$ cat config.mk
export PLATFORM = asap7
export DESIGN_NAME = lwc_do_receiver_flat
export DESIGN_NICKNAME = d
export VERILOG_FILES = /design/src/rtl/lwc_do_receiver_if.sv /design/src/rtl/lwc_do_receiver.sv /design/src/flat_wrapper.sv
export SDC_FILE = /design/constraint.sdc
export NUM_CORES = 1
export LEC_CHECK = 0
export ABC_AREA = 1
export BUFFER_PORTS_ARGS = -buffer_cell BUFx2_ASAP7_75t_R
export CELL_PAD_IN_SITES_DETAIL_PLACEMENT = 1
export CELL_PAD_IN_SITES_GLOBAL_PLACEMENT = 2
export CORE_MARGIN = 0.75
export CORE_UTILIZATION = 37
export CORNER = WC
export DETAILED_ROUTE_END_ITERATION = 12
export PLACE_DENSITY = 0.86
export SYNTH_ARGS = -nofsm -noshare
export SYNTH_HDL_FRONTEND = slang
export SYNTH_SLANG_ARGS = --single-unit
export TNS_END_PERCENT = 20
$ cat constraint.sdc
# times in ps, capacitances in fF
create_clock -name clk -period 790 [get_ports clk]
set_input_delay 0 -clock clk [delete_from_list [all_inputs] [get_ports clk]]
set_output_delay 0 -clock clk [all_outputs]
set_load 1 [all_outputs]
$ cat src/rtl/lwc_do_receiver_if.sv
// LWC DO-side stream plus payload sink bundle.
// master drives the DO words and sink ready; slave is the receiver.
interface lwc_do_receiver_if #(
  parameter int BUSW = 32
);
  logic [BUSW-1:0]   do_data;
  logic              do_valid;
  logic              do_last;
  logic              do_ready;
  logic [BUSW-1:0]   out_data;
  logic [BUSW/8-1:0] out_keep;
  logic [3:0]        out_type;
  logic              out_eot;
  logic              out_valid;
  logic              out_ready;

  modport master (
    output do_data, do_valid, do_last, out_ready,
    input  do_ready, out_data, out_keep, out_type,
    input  out_eot, out_valid
  );

  modport slave (
    input  do_data, do_valid, do_last, out_ready,
    output do_ready, out_data, out_keep, out_type,
    output out_eot, out_valid
  );
endinterface

$ cat src/rtl/lwc_do_receiver.sv
// LWC DO receiver: parses headers/status, forwards payload with keep.
// Define LWC_DO_BYTECNT_EN to build the pld_bytes payload counter.
module lwc_do_receiver #(
  parameter int       BUSW         = 32,
  parameter bit [3:0] STAT_SUCCESS = 4'hE,
  parameter bit [3:0] STAT_FAILURE = 4'hF
) (
  input  logic              clk,
  input  logic              rst,
  lwc_do_receiver_if.slave  bus,
  output logic              msg_done,
  output logic              msg_success,
  output logic              proto_err,
  output logic [15:0]       pld_bytes
);
  localparam int W = BUSW / 8;

  localparam logic [1:0] HDR  = 2'd0;
  localparam logic [1:0] DATA = 2'd1;
  localparam logic [1:0] ERR  = 2'd2;

  logic [1:0]   state;
  logic [15:0]  rem_len;
  logic [3:0]   seg_type;
  logic         seg_last;
  logic [3:0]   w_type;
  logic         is_stat;
  logic         final_w;
  logic [15:0]  step;
  logic [W-1:0] keep_nx;
  logic         xfer_in;
  logic         xfer_out;

  assign w_type   = bus.do_data[BUSW-1 -: 4];
  assign is_stat  = (w_type == STAT_SUCCESS) ||
                    (w_type == STAT_FAILURE);
  assign final_w  = rem_len <= 16'(W);
  assign step     = final_w ? rem_len : 16'(W);
  assign xfer_in  = bus.do_valid && bus.do_ready;
  assign xfer_out = bus.out_valid && bus.out_ready;

  always_comb begin
    bus.do_ready = 1'b0;
    unique case (state)
      HDR:     bus.do_ready = !rst;
      DATA:    bus.do_ready = !rst &&
                 (!bus.out_valid || bus.out_ready);
      ERR:     bus.do_ready = !rst;
      default: bus.do_ready = 1'b0;
    endcase
  end

  // Byte i (counted from the MSB lane) is valid while i < rem_len.
  always_comb begin
    keep_nx = '0;
    for (int i = 0; i < W; i++)
      keep_nx[W-1-i] = 16'(i) < rem_len;
  end

  always_ff @(posedge clk) begin
    if (rst) begin
      state         <= HDR;
      rem_len       <= '0;
      seg_type      <= '0;
      seg_last      <= 1'b0;
      bus.out_valid <= 1'b0;
      bus.out_data  <= '0;
      bus.out_keep  <= '0;
      bus.out_type  <= '0;
      bus.out_eot   <= 1'b0;
      msg_done      <= 1'b0;
      msg_success   <= 1'b0;
      proto_err     <= 1'b0;
    end else begin
      msg_done <= 1'b0;
      if (xfer_out)
        bus.out_valid <= 1'b0;
      if (xfer_in) begin
        unique case (state)
          HDR: begin
            if (is_stat) begin
              if (bus.do_last) begin
                msg_done    <= 1'b1;
                msg_success <= w_type == STAT_SUCCESS;
              end else begin
                state     <= ERR;
                proto_err <= 1'b1;
              end
            end else if (bus.do_last) begin
              state     <= ERR;
              proto_err <= 1'b1;
            end else begin
              seg_type <= w_type;
              seg_last <= bus.do_data[BUSW-7];
              rem_len  <= bus.do_data[15:0];
              if (bus.do_data[15:0] != 16'd0)
                state <= DATA;
            end
          end
          DATA: begin
            if (bus.do_last) begin
              state     <= ERR;
              proto_err <= 1'b1;
            end else begin
              bus.out_valid <= 1'b1;
              bus.out_data  <= bus.do_data;
              bus.out_keep  <= keep_nx;
              bus.out_type  <= seg_type;
              bus.out_eot   <= final_w && seg_last;
              rem_len       <= rem_len - step;
              if (final_w)
                state <= HDR;
            end
          end
          default: ;
        endcase
      end
    end
  end

`ifdef LWC_DO_BYTECNT_EN
  logic [15:0] kcnt;
  logic [16:0] psum;

  always_comb begin
    kcnt = '0;
    for (int i = 0; i < W; i++)
      kcnt = kcnt + 16'(bus.out_keep[i]);
    psum = {1'b0, pld_bytes} + {1'b0, kcnt};
  end

  // Clear wins over a same-cycle transfer: the message is closed.
  always_ff @(posedge clk) begin
    if (rst || msg_done)
      pld_bytes <= '0;
    else if (xfer_out)
      pld_bytes <= psum[16] ? 16'hFFFF : psum[15:0];
  end
`else
  assign pld_bytes = '0;
`endif
endmodule

$ cat src/flat_wrapper.sv
// flat-port wrapper written by rule: the top's interface ports become plain ports
module lwc_do_receiver_flat 
#(
  parameter int       BUSW         = 32,
  parameter bit [3:0] STAT_SUCCESS = 4'hE,
  parameter bit [3:0] STAT_FAILURE = 4'hF
)
  (clk, rst, msg_done, msg_success, proto_err, pld_bytes, bus_do_data, bus_do_valid, bus_do_last, bus_out_ready, bus_do_ready, bus_out_data, bus_out_keep, bus_out_type, bus_out_eot, bus_out_valid);
  lwc_do_receiver_if #(.BUSW(BUSW)) bus_i ();
  input  logic clk;
  input  logic rst;
  output logic msg_done;
  output logic msg_success;
  output logic proto_err;
  output logic [15:0] pld_bytes;
  input wire logic [$bits(bus_i.do_data)-1:0] bus_do_data;
  input wire logic [$bits(bus_i.do_valid)-1:0] bus_do_valid;
  input wire logic [$bits(bus_i.do_last)-1:0] bus_do_last;
  input wire logic [$bits(bus_i.out_ready)-1:0] bus_out_ready;
  output wire logic [$bits(bus_i.do_ready)-1:0] bus_do_ready;
  output wire logic [$bits(bus_i.out_data)-1:0] bus_out_data;
  output wire logic [$bits(bus_i.out_keep)-1:0] bus_out_keep;
  output wire logic [$bits(bus_i.out_type)-1:0] bus_out_type;
  output wire logic [$bits(bus_i.out_eot)-1:0] bus_out_eot;
  output wire logic [$bits(bus_i.out_valid)-1:0] bus_out_valid;
  assign bus_i.do_data = bus_do_data;
  assign bus_i.do_valid = bus_do_valid;
  assign bus_i.do_last = bus_do_last;
  assign bus_i.out_ready = bus_out_ready;
  assign bus_do_ready = bus_i.do_ready;
  assign bus_out_data = bus_i.out_data;
  assign bus_out_keep = bus_i.out_keep;
  assign bus_out_type = bus_i.out_type;
  assign bus_out_eot = bus_i.out_eot;
  assign bus_out_valid = bus_i.out_valid;
  lwc_do_receiver #(.BUSW(BUSW), .STAT_SUCCESS(STAT_SUCCESS), .STAT_FAILURE(STAT_FAILURE)) u_core (.clk(clk), .rst(rst), .bus(bus_i), .msg_done(msg_done), .msg_success(msg_success), .proto_err(proto_err), .pld_bytes(pld_bytes));
endmodule
==> metrics, run 1 <==
Die Ht 13.7 um; max layer used M5; Inst Count DP 616; critical path type flip-flop to flip-flop; setup TNS 0 ps; Yosys top cell by area DFFHQNx1; std cell rows 44; prevailing post-synth register cell DFFHQNx1; fraction of registers with async set/reset 0%; Final Non-Filler Cells 722; PwrDens 2480 nW/um^2; CTS tree done; M4 WL 88 um; FF+latch count, synth 68; # H-tree levels 3; Synth cell types 26; max-cap violations 0; RSZ-0062 raised after global routing no; final count of pins violating max slew 0; Initial Utilization 38.0%; Area Growth Syn to Fin 26.3%; largest net degree at the start of global routing 42; via/cell ratio 6.07; Post-Syn Instances 466; Critical Path Start Type flip-flop; fraction of layout cells with a size suffix above 1 45.1%; initial drt markers 29; M2 WL 540 um; slowest CP cell DFFHQNx1; DR WL M3 624 um; DRT Wirelength 1.31 mm; final worst path period share 77.9%; Clock Latency Late Sink 91 ps; Clock Sinks 68; hpwl dp 900 um; leakage power 936 nW; I/O Buffers 82; Tot GR Track Use 8.90%; synth cell count leaders INVx1, OA21x2, DFFHQNx1; Slew HR 16.8%; post-layout min period 615 ps; postcts setup bufs 0; Root Driver BUFx4; count leader, synth INVx1; CP Capture Type flip-flop; sequential fraction of the synthesis area 36.1%; Post-DRT Antenna Nets 0; clock slew at reported path FFs 32 ps; GP Congestion 0.562; final core utilization 48.1%; fmax 1630 MHz; Yosys top cell area share 36.1%; CP Data Arrival Time 681 ps; status completed; fin nets 667; mapped cell area 54.9 um^2; worst slew pin tran 266 ps; syn_area_per_cell 0.118 um^2; WL/cell 1.82 um; die width 13.7 um; core footprint 144 um^2; via count 4379; Critical Path RT 856 ps; CTS Buf Count 9; residual DRC count 0; worst-path cell chain NAND2x2 -> NOR2x1 -> AND3x1 -> BUFx2 -> NAND3x1 -> OAI21x1 -> AOI21x1; global-route wire length before repair 2.14 mm; Bufs on Longest Clock Path 2; filler cell count 1066; max incr delay on CP 133 ps; die area 187 um^2; n_diodes 0; synth top area cells DFFHQNx1, OA21x2, NOR2x1, AOI21x1, INVx1; drt pass-1 iters 3; I/O Pins 99; crit-path leading delay family simple AND/OR/NAND/NOR gates; final clock skew 5.34 ps; final hold viol count 0; worst hold path type input port to flip-flop; vias in the first global route 4461; critical path buffer and inverter count 1; crit path max fanout 40; maximum vdd ir drop 0.711 mV; endpoints failing setup 0; Overflow after GRT 0; synthesis warning total 1
==> worst reg2reg max path, delay by kind of cell (launching register included) <==
| kind | cells | stage delay, ps |
|---|---|---|
| buffers and inverters | 1 | 94 |
| AO/OA/AOI/OAI | 2 | 69 |
| flip-flops | 1 | 133 |
| AND/OR/NAND/NOR | 4 | 295 |
==> worst paths after layout <==
check	start	end	slack (ps)	cells past startpoint
setup / recovery	u_core.state[1]	u_core.bus.out_keep[2]	175	7
hold / removal	bus_do_last	u_core.bus.out_keep[0]	3	4
setup reg to reg	u_core.state[1]	u_core.bus.out_keep[2]	175	7
hold reg to reg	u_core.bus.out_type[2]	u_core.bus.out_type[2]	79	1
==> layout by cell type (no fill, tap or decap) <==
| cell | Yosys | routed |
|---|---|---|
| NOR3x1 | 4 | 4 |
| INVx1 | 78 | 76 |
| INVx2 | 1 | 3 |
| AND4x1 | 1 | 1 |
| AO21x1 | 21 | 21 |
| NAND3x1 | 4 | 4 |
| AND3x1 | 11 | 11 |
| AOI21x1 | 32 | 32 |
| INVx3 | 1 | 2 |
| NOR2x2 | 5 | 5 |
| NAND2x1 | 39 | 39 |
| BUFx10 | 0 | 1 |
| BUFx2 | 30 | 177 |
| OAI21x1 | 25 | 25 |
| OA21x2 | 74 | 74 |
| NAND2x2 | 3 | 3 |
| BUFx4f | 2 | 1 |
| NOR2x1 | 47 | 47 |
| INVx4 | 1 | 1 |
| DFFHQNx1 | 68 | 68 |
| AOI211x1 | 1 | 1 |
| AND2x2 | 10 | 10 |
| TIELOx1 | 1 | 16 |
| BUFx4 | 0 | 9 |
| OR3x1 | 3 | 3 |
==> logic make-up after synthesis <==
logic type	after synthesis	share of synthesized area, %
AOI/OAI and AO/OA	153	29.5
and+or+nand+nor	127	22.2
buffers and inverters	117	12.1
DFF	68	36.1
other	1	0.0797
==> flip-flops by register name (all words and copies together) (netlist names) <==
name	flops
u_core.bus.out_data	32
u_core.rem_len	16
u_core.bus.out_keep	4
u_core.bus.out_type	4
u_core.seg_type	4
u_core.state	2
u_core.bus.out_eot	1
u_core.bus.out_valid	1
u_core.msg_done	1
u_core.msg_success	1
u_core.proto_err	1
u_core.seg_last	1
==> through the flow <==
| stage | hold slack, ps | cell area (um^2) | power [W] | setup slack (ps) |
|---|---|---|---|---|
| after floorplan | 6.84 | 55.5 | 0.000112 | 380 |
| after global placement | 42.5 | 61.2 | 0.000118 | 190 |
| after detailed placement | 42.8 | 61.2 | 0.000118 | 172 |
| after CTS | 0.561 | 69.2 | 0.000173 | 169 |
| after global routing | 1.54 | 69.4 | 0.000178 | 137 |
| final | 2.62 | 69.4 | 0.000172 | 175 |
==> layout make-up <==
type | count | area (um^2) | share of cell area, %
Multi-Input combinational cell | 280 | 28.4 | 40.9
Sequential cell | 68 | 19.8 | 28.6
Timing Repair Buffer | 174 | 12.7 | 18.3
Inverter | 81 | 3.66 | 5.28
Tap cell | 88 | 2.57 | 3.70
Clock buffer | 14 | 1.46 | 2.10
Tie cell | 16 | 0.700 | 1.01
Clock inverter | 1 | 0.0729 | 0.105
==> power breakdown <==
group          internal (W)  leakage, nW  switching (W)
clock network     0.0000252         24.9      0.0000270
logic             0.0000147          738      0.0000201
registers         0.0000829          173     0.00000158
==> per-layer routing <==
metal  track usage (%)  vias to the layer above
M7                   0                        -
M6                   0                        0
M5                3.52                        0
M4                2.63                       67
M3                17.4                      207
M2                19.8                     2333
M1                   -                     1772
==> timing repair <==
action / in CTS / in global routing
gates resized for setup: 0 / 0
endpoints found under the hold margin: 55 / 2
hold buffers: 89 / 2
(Power assumes the default switching activity.)
==> inputs of run 2 (changes only) <==
--- a/config.mk
+++ b/config.mk
@@ -5,15 +5,15 @@
 export SDC_FILE = /design/constraint.sdc
 export NUM_CORES = 1
 export LEC_CHECK = 0
-export ABC_AREA = 1
+export ABC_AREA = 0
 export BUFFER_PORTS_ARGS = -buffer_cell BUFx2_ASAP7_75t_R
 export CELL_PAD_IN_SITES_DETAIL_PLACEMENT = 1
 export CELL_PAD_IN_SITES_GLOBAL_PLACEMENT = 2
 export CORE_MARGIN = 0.75
-export CORE_UTILIZATION = 37
+export CORE_UTILIZATION = 34
 export CORNER = WC
 export DETAILED_ROUTE_END_ITERATION = 12
-export PLACE_DENSITY = 0.86
+export PLACE_DENSITY = 0.8
 export SYNTH_ARGS = -nofsm -noshare
 export SYNTH_HDL_FRONTEND = slang
 export SYNTH_SLANG_ARGS = --single-unit
==> constraint.sdc (replaced) <==
# times in ps, capacitances in fF
create_clock -name clk -period 570 [get_ports clk]
set_input_delay 0 -clock clk [delete_from_list [all_inputs] [get_ports clk]]
set_output_delay 0 -clock clk [all_outputs]
set_load 1 [all_outputs]
==> run 2 against run 1 <==
Against the previous run: final area fell by 8.9%; fmax increased by 26%; sequential cell count unchanged; total power rose by 41%; clock skew is 0.99 ps higher; first-iteration DRC count grew to 2.8 times the previous value; clock power rose by 60%; largest cell class unchanged.
==> metrics, run 2 <==
status completed; Bufs on Longest Clock Path 2 (unchanged); reg-to-reg setup timing slack 82 ps (-92 ps); clock slew at reported path FFs 35 ps (+3 ps); synth cell count leaders BUFx2, DFFHQNx1, INVx1; Yosys top cell area share 37.2% (+1.1 points); CP Data Arrival Time 562 ps (-119 ps); Slew HR 23.4% (+6.6 points); crit path max fanout 11 (-73%); Min Hold Slack 4.35 ps (+1.73 ps); Reg2Reg Launch Point u_core.state[0]; Comb pwr share 17.4% (-3.2 points); Synth cell types 32 (+23%); maximum vdd ir drop 0.987 mV (+39%); Largest register FFs 32 (unchanged); Yosys top cell by area DFFHQNx1; syn_area_per_cell 0.118 um^2 (+0.45%); CTS tree done; worst slew pin tran 245 ps (-21.2 ps); global-route wire length before repair 1.95 mm (-8.9%); Root Driver BUFx4; Inst Count DP 554 (-10%); PwrDens 3860 nW/um^2 (+55%); Post-Syn Instances 450 (-3.4%); Clock Latency Late Sink 92 ps (+2 ps); fmax 2050 MHz (+26%); largest net degree at the start of global routing 55 (+31%); DP Area 56.3 um^2 (-8.0%); worst hold path type input port to flip-flop; hpwl dp 868 um (-3.6%); via count 4183 (-4.5%); sequential fraction of the synthesis area 37.2% (+1.1 points); biggest regs u_core.bus.out_data x32, u_core.rem_len x16; hold depth 4 (unchanged); vias in the first global route 4086 (-8.4%); CTS Buf Count 9 (unchanged); fraction of registers with async set/reset 0% (unchanged); RR Endpoint u_core.rem_len[2]; final count of pins violating max slew 0 (unchanged); switching share of power 26.2% (-2.1 points); Initial Utilization 34.4% (-3.7 points); M4 WL 116 um (+32%); Hold Startpoint bus_do_data[17]; mapped cell area 53.2 um^2 (-3.0%); final hold viol count 0 (unchanged); Overflow after GRT 0 (unchanged); Final WS setup 82.3 ps (-92.4 ps); Final Instance Area 63.2 um^2 (-8.9%); synthesis warning total 1 (unchanged); I/O Buffers 82 (unchanged); Critical Path RT 645 ps (-211 ps); P_int 0.000179 W (+46%); post-layout min period 488 ps (-128 ps); std cell rows 46 (+4.5%); Hold Path Sink u_core.bus.out_data[17]; Die Ht 14.0 um (+2.4%); initial drt markers 81 (+180%); residual DRC count 0 (unchanged); drt pass-1 iters 2 (-1); n_diodes 0 (unchanged); die width 14.0 um (+2.4%); count leader, synth BUFx2; final worst path period share 85.6% (+7.7 points); Final Non-Filler Cells 639 (-11%); fin nets 579 (-13%); RSZ-0062 raised after global routing no; Post-DRT Antenna Nets 0 (unchanged); WL/cell 1.93 um (+6.1%); Critical Path Start Type flip-flop; setup TNS 0 ps (unchanged); I/O Pins 99 (unchanged); GP Congestion 0.510 (-9.3%); DR WL M3 591 um (-5.3%); core footprint 155 um^2 (+7.3%); CP Capture Type flip-flop; most common cell after layout, fill and taps aside BUFx2; Tot GR Track Use 7.81% (-1.1 points); Clock Sinks 68 (unchanged); Post-Place Setup Slack 95.2 ps (-76.3 ps); largest reg by FF count u_core.bus.out_data; Area Growth Syn to Fin 18.7%; synth top area cells DFFHQNx1, BUFx2, OA211x2, OR3x1, INVx1; NetSw 0.0000638 W (+31%); clock network fraction of total power 34.2% (+3.9 points); critical path type flip-flop to flip-flop; commonest cells after routing, fill and taps aside BUFx2, DFFHQNx1, INVx1; Seq pwr share 48.4% (-0.7 points); fraction of layout cells with a size suffix above 1 47.0% (+1.9 points); M2 WL 484 um (-10%); via/cell ratio 6.55 (+7.9%); DRT Wirelength 1.23 mm (-6.1%); leakage power 827 nW (-12%); die area 196 um^2 (+4.9%); FF+latch count, synth 68 (unchanged); endpoints failing setup 0 (unchanged); final clock skew 6.33 ps (+0.993 ps); # H-tree levels 3 (unchanged); max-cap violations 0 (unchanged); prevailing post-synth register cell DFFHQNx1; r2r worst-path depth 7 (unchanged)
run 2: cell types whose count changed after synthesis, sizes merged, moves of 10 or more:
cell | before | now
OA21 | 74 | 15
OAI21 | 25 | 2
OA211 | 0 | 47
AND4 | 1 | 11
AOI21 | 32 | 10
INV | 81 | 65
NOR2 | 52 | 8
NAND2 | 42 | 17
OR3 | 3 | 39
AO21 | 21 | 11
BUF | 36 | 95
run 2: power groups by stage:
stage          Sequential, W   Clock, W  Combinational, W
6_report            0.000118  0.0000834         0.0000423
5_1_grt             0.000118  0.0000886         0.0000448
4_1_cts             0.000118  0.0000847         0.0000421
3_5_place_dp        0.000122          0         0.0000359
3_3_place_gp        0.000122          0         0.0000358
2_1_floorplan       0.000122          0         0.0000313
run 2: routing by layer:
| metal | track usage, % | part of all wire, % | up-vias |
|---|---|---|---|
| M7 | 0 | 0 | - |
| M5 | 2.41 | 3.3 | 0 |
| M4 | 3.04 | 9.4 | 56 |
| M2 | 17.0 | 39 | 2235 |
| M3 | 15.6 | 48 | 247 |
| M6 | 0 | 0 | 0 |
| M1 | - | - | 1645 |
run 2: logic make-up after synthesis:
kind of cell	Yosys count	share of synthesized area, %
AO/OA/AOI/OAI	104	23.1
buffers and inverters	160	19.0
flip-flops	68	37.2
other	1	0.0821
AND/OR/NAND/NOR	117	20.6
run 2: final cells by class:
cell class                 count  area (um^2)
fill                        1027         91.7
multi-input combinational    221         23.3
tie                           16        0.700
timing repair buffer         161         12.0
clock buffer                  14         1.72
inverter                      65         2.86
tap                           92         2.68
clock inverter                 2        0.146
sequential                    68         19.8
run 2: worst max-delay path by stage:
stage                     slack (ps)  cells after the start                      to       startpoint
after floorplan                  117                      7       u_core.rem_len[2]  u_core.state[0]
after global placement           116                      6  u_core.bus.out_type[2]  u_core.state[0]
after detailed placement          95                      5  u_core.bus.out_data[4]  u_core.state[0]
after CTS                         82                      7       u_core.rem_len[2]  u_core.state[0]
after global routing              64                      7       u_core.rem_len[2]  u_core.state[0]
final                             82                      7       u_core.rem_len[2]  u_core.state[0]
run 2: metrics by stage:
stage	utilization (%)	total power, W
after floorplan	-	0.000153
after global placement	36.3	0.000158
after detailed placement	36.3	0.000158
after CTS	40.6	0.000245
after global routing	40.8	0.000252
final	40.8	0.000244
run 2: worst max-delay path, stage by stage, from the launching register on:
cell	delay, ps
DFFHQNx1	112
INVx1	57
OR5x1	128
INVx1	59
AOI22x1	26
BUFx2	38
AOI21x1	16
BUFx2	31
run 2: what timing repair did:
| action | 4_1_cts | 5_1_grt |
|---|---|---|
| endpoints found under the hold margin | 58 | 3 |
| resized for setup | 0 | 0 |
| hold buffers | 66 | 3 |
| setup buffers | 0 | 0 |
==> inputs of run 3 (changes only) <==
==> constraint.sdc (replaced) <==
# times in ps, capacitances in fF
create_clock -name clk -period 570 [get_ports clk]
set_input_delay 85.5 -clock clk [delete_from_list [all_inputs] [get_ports clk]]
set_output_delay 85.5 -clock clk [all_outputs]
set_load 1 [all_outputs]
==> run 3 against run 2 <==
Against the previous run: fmax decreased by 1.3%; sequential cell count unchanged; clock-buffer cell count unchanged; critical path type unchanged; critical endpoint unchanged; highest routed layer unchanged.
==> metrics, run 3 (same netlist as run 2, synthesis figures left out) <==
largest net degree at the start of global routing 50 (-9.1%); CP Capture Type flip-flop; fraction of layout cells with a size suffix above 1 39.1% (-7.9 points); via count 3815 (-8.8%); n_diodes 0 (unchanged); largest reg by FF count u_core.bus.out_data; grt M4 use 3.70% (+0.65 points); status completed; clock slew at reported path FFs 34 ps (about the same); # H-tree levels 3 (unchanged); DRT Wirelength 1.15 mm (-6.4%); post-layout min period 494 ps (+6.44 ps); Critical Path RT 643 ps (about the same); Root Driver BUFx4; std cell rows 46 (unchanged); via/cell ratio 6.72 (+2.6%); Post-DRT Antenna Nets 0 (unchanged); Critical Path Start Type flip-flop; Final WS setup 75.9 ps (-6.44 ps); core footprint 155 um^2 (unchanged); initial drt markers 77 (-4.9%); # resized after CTS 0 (unchanged); fin nets 508 (-12%); commonest cells after routing, fill and taps aside BUFx2, DFFHQNx1, INVx1; RSZ-0062 raised after global routing no; M3 usage 13.8% (-1.8 points); postcts setup bufs 0 (unchanged); GP Congestion 0.520 (+2.0%); residual DRC count 0 (unchanged); global-route wire length before repair 1.82 mm (-6.7%); Initial Utilization 34.4% (unchanged); Slew HR 47.8% (+24 points); WL/cell 2.03 um (+5.3%); M2 Use GR 16.4% (-0.56 points); vias in the first global route 3760 (-8.0%); fmax 2020 MHz (-1.3%); grt peak-use layer M2; Clock Latency Late Sink 92 ps (about the same); Post-Place Setup Slack 80.2 ps (-15.0 ps); CP Data Arrival Time 568 ps (+5 ps); DP Area 56.2 um^2 (-0.23%); biggest regs u_core.bus.out_data x32, u_core.rem_len x16; most common cell after layout, fill and taps aside BUFx2; Die Ht 14.0 um (unchanged); Tot GR Track Use 7.43% (-0.37 points); Area Growth Syn to Fin 8.90%; final worst path period share 86.7% (+1.1 points); max-cap violations 0 (unchanged); CTS tree done; die area 196 um^2 (unchanged); final clock skew 5.56 ps (-0.769 ps); Min Hold Slack 28.0 ps (+23.7 ps); final core utilization 37.4% (-3.4 points); endpoints failing setup 0 (unchanged); crit path max fanout 40 (+29); M2 WL 479 um (-1.0%); hpwl dp 818 um (-5.7%); filler cell count 963 (-6.2%); setup TNS 0 ps (unchanged); worst slew pin tran 167 ps (-78.1 ps); die width 14.0 um (unchanged); drt pass-1 iters 4 (+2); critical path type flip-flop to flip-flop; Largest register FFs 32 (unchanged); Hold-fix buffers, CTS 0 (-100%); M4 WL 109 um (-6.0%); Overflow after GRT 0 (unchanged); CTS Buf Count 9 (unchanged); final count of pins violating max slew 0 (unchanged); worst hold path type input port to flip-flop; final hold viol count 0 (unchanged); Bufs on Longest Clock Path 2 (unchanged); Clock Sinks 68 (unchanged); I/O Buffers 82 (unchanged); DR WL M3 518 um (-12%); PwrDens 4080 nW/um^2 (+5.9%); I/O Pins 99 (unchanged); maximum vdd ir drop 1.02 mV (+3.7%); leakage power 750 nW (-9.3%); Final Instance Area 58.0 um^2 (-8.2%)
## run 3: cell count changes in the layout (fill, tap and decap cells not counted)
cell	before	now
BUFx6f	3	2
BUFx10	3	2
BUFx5	1	3
BUFx4f	1	3
BUFx2	158	85
## run 3: power breakdown
group	internal, W	total (W)	switching [W]
logic	0.0000152	0.0000366	0.0000209
clock network	0.0000422	0.0000826	0.0000404
registers	0.000115	0.000118	0.00000227
total	0.000173	0.000237	0.0000635
## run 3: area by class of cell
| cell class | count | area, um^2 | share of cell area (%) |
|---|---|---|---|
| repair buffers | 90 | 6.84 | 11.8 |
| flip-flops and latches | 68 | 19.8 | 34.2 |
| tie cells | 16 | 0.700 | 1.21 |
| inverters | 65 | 2.86 | 4.93 |
| well taps | 92 | 2.68 | 4.63 |
| multi-input cells | 221 | 23.3 | 40.1 |
| clock inverters | 2 | 0.146 | 0.251 |
| clock buffers | 14 | 1.68 | 2.89 |
## run 3: worst max-delay path, cell delays in order (launching register included)
cell      delay, ps
DFFHQNx1        113
AND4x1           50
OR5x1            92
BUFx5            74
OR2x2            67
OR3x1            53
AOI21x1          18
## run 3: per-stage QoR
step	std cells	power (W)
floorplan	465	0.000153
global placement	552	0.000158
detailed placement	552	0.000159
CTS	568	0.000239
global route	568	0.000244
finish	568	0.000237
## run 3: per-layer routing
layer,part of all wire (%),vias up
M6,0,0
M7,0,-
M3,45,211
M2,42,2050
M4,9.4,51
M1,-,1503
M5,4.0,0
## run 3: worst paths after layout
kind,startpoint,to,slack (ps),cells past startpoint
worst max-delay path,u_core.state[0],u_core.rem_len[2],76,6
worst min-delay path,bus_do_data[0],u_core.rem_len[0],28,2
worst max register to register,u_core.state[0],u_core.rem_len[2],76,6
worst min register to register,u_core.bus.out_keep[1],u_core.bus.out_keep[1],86,1
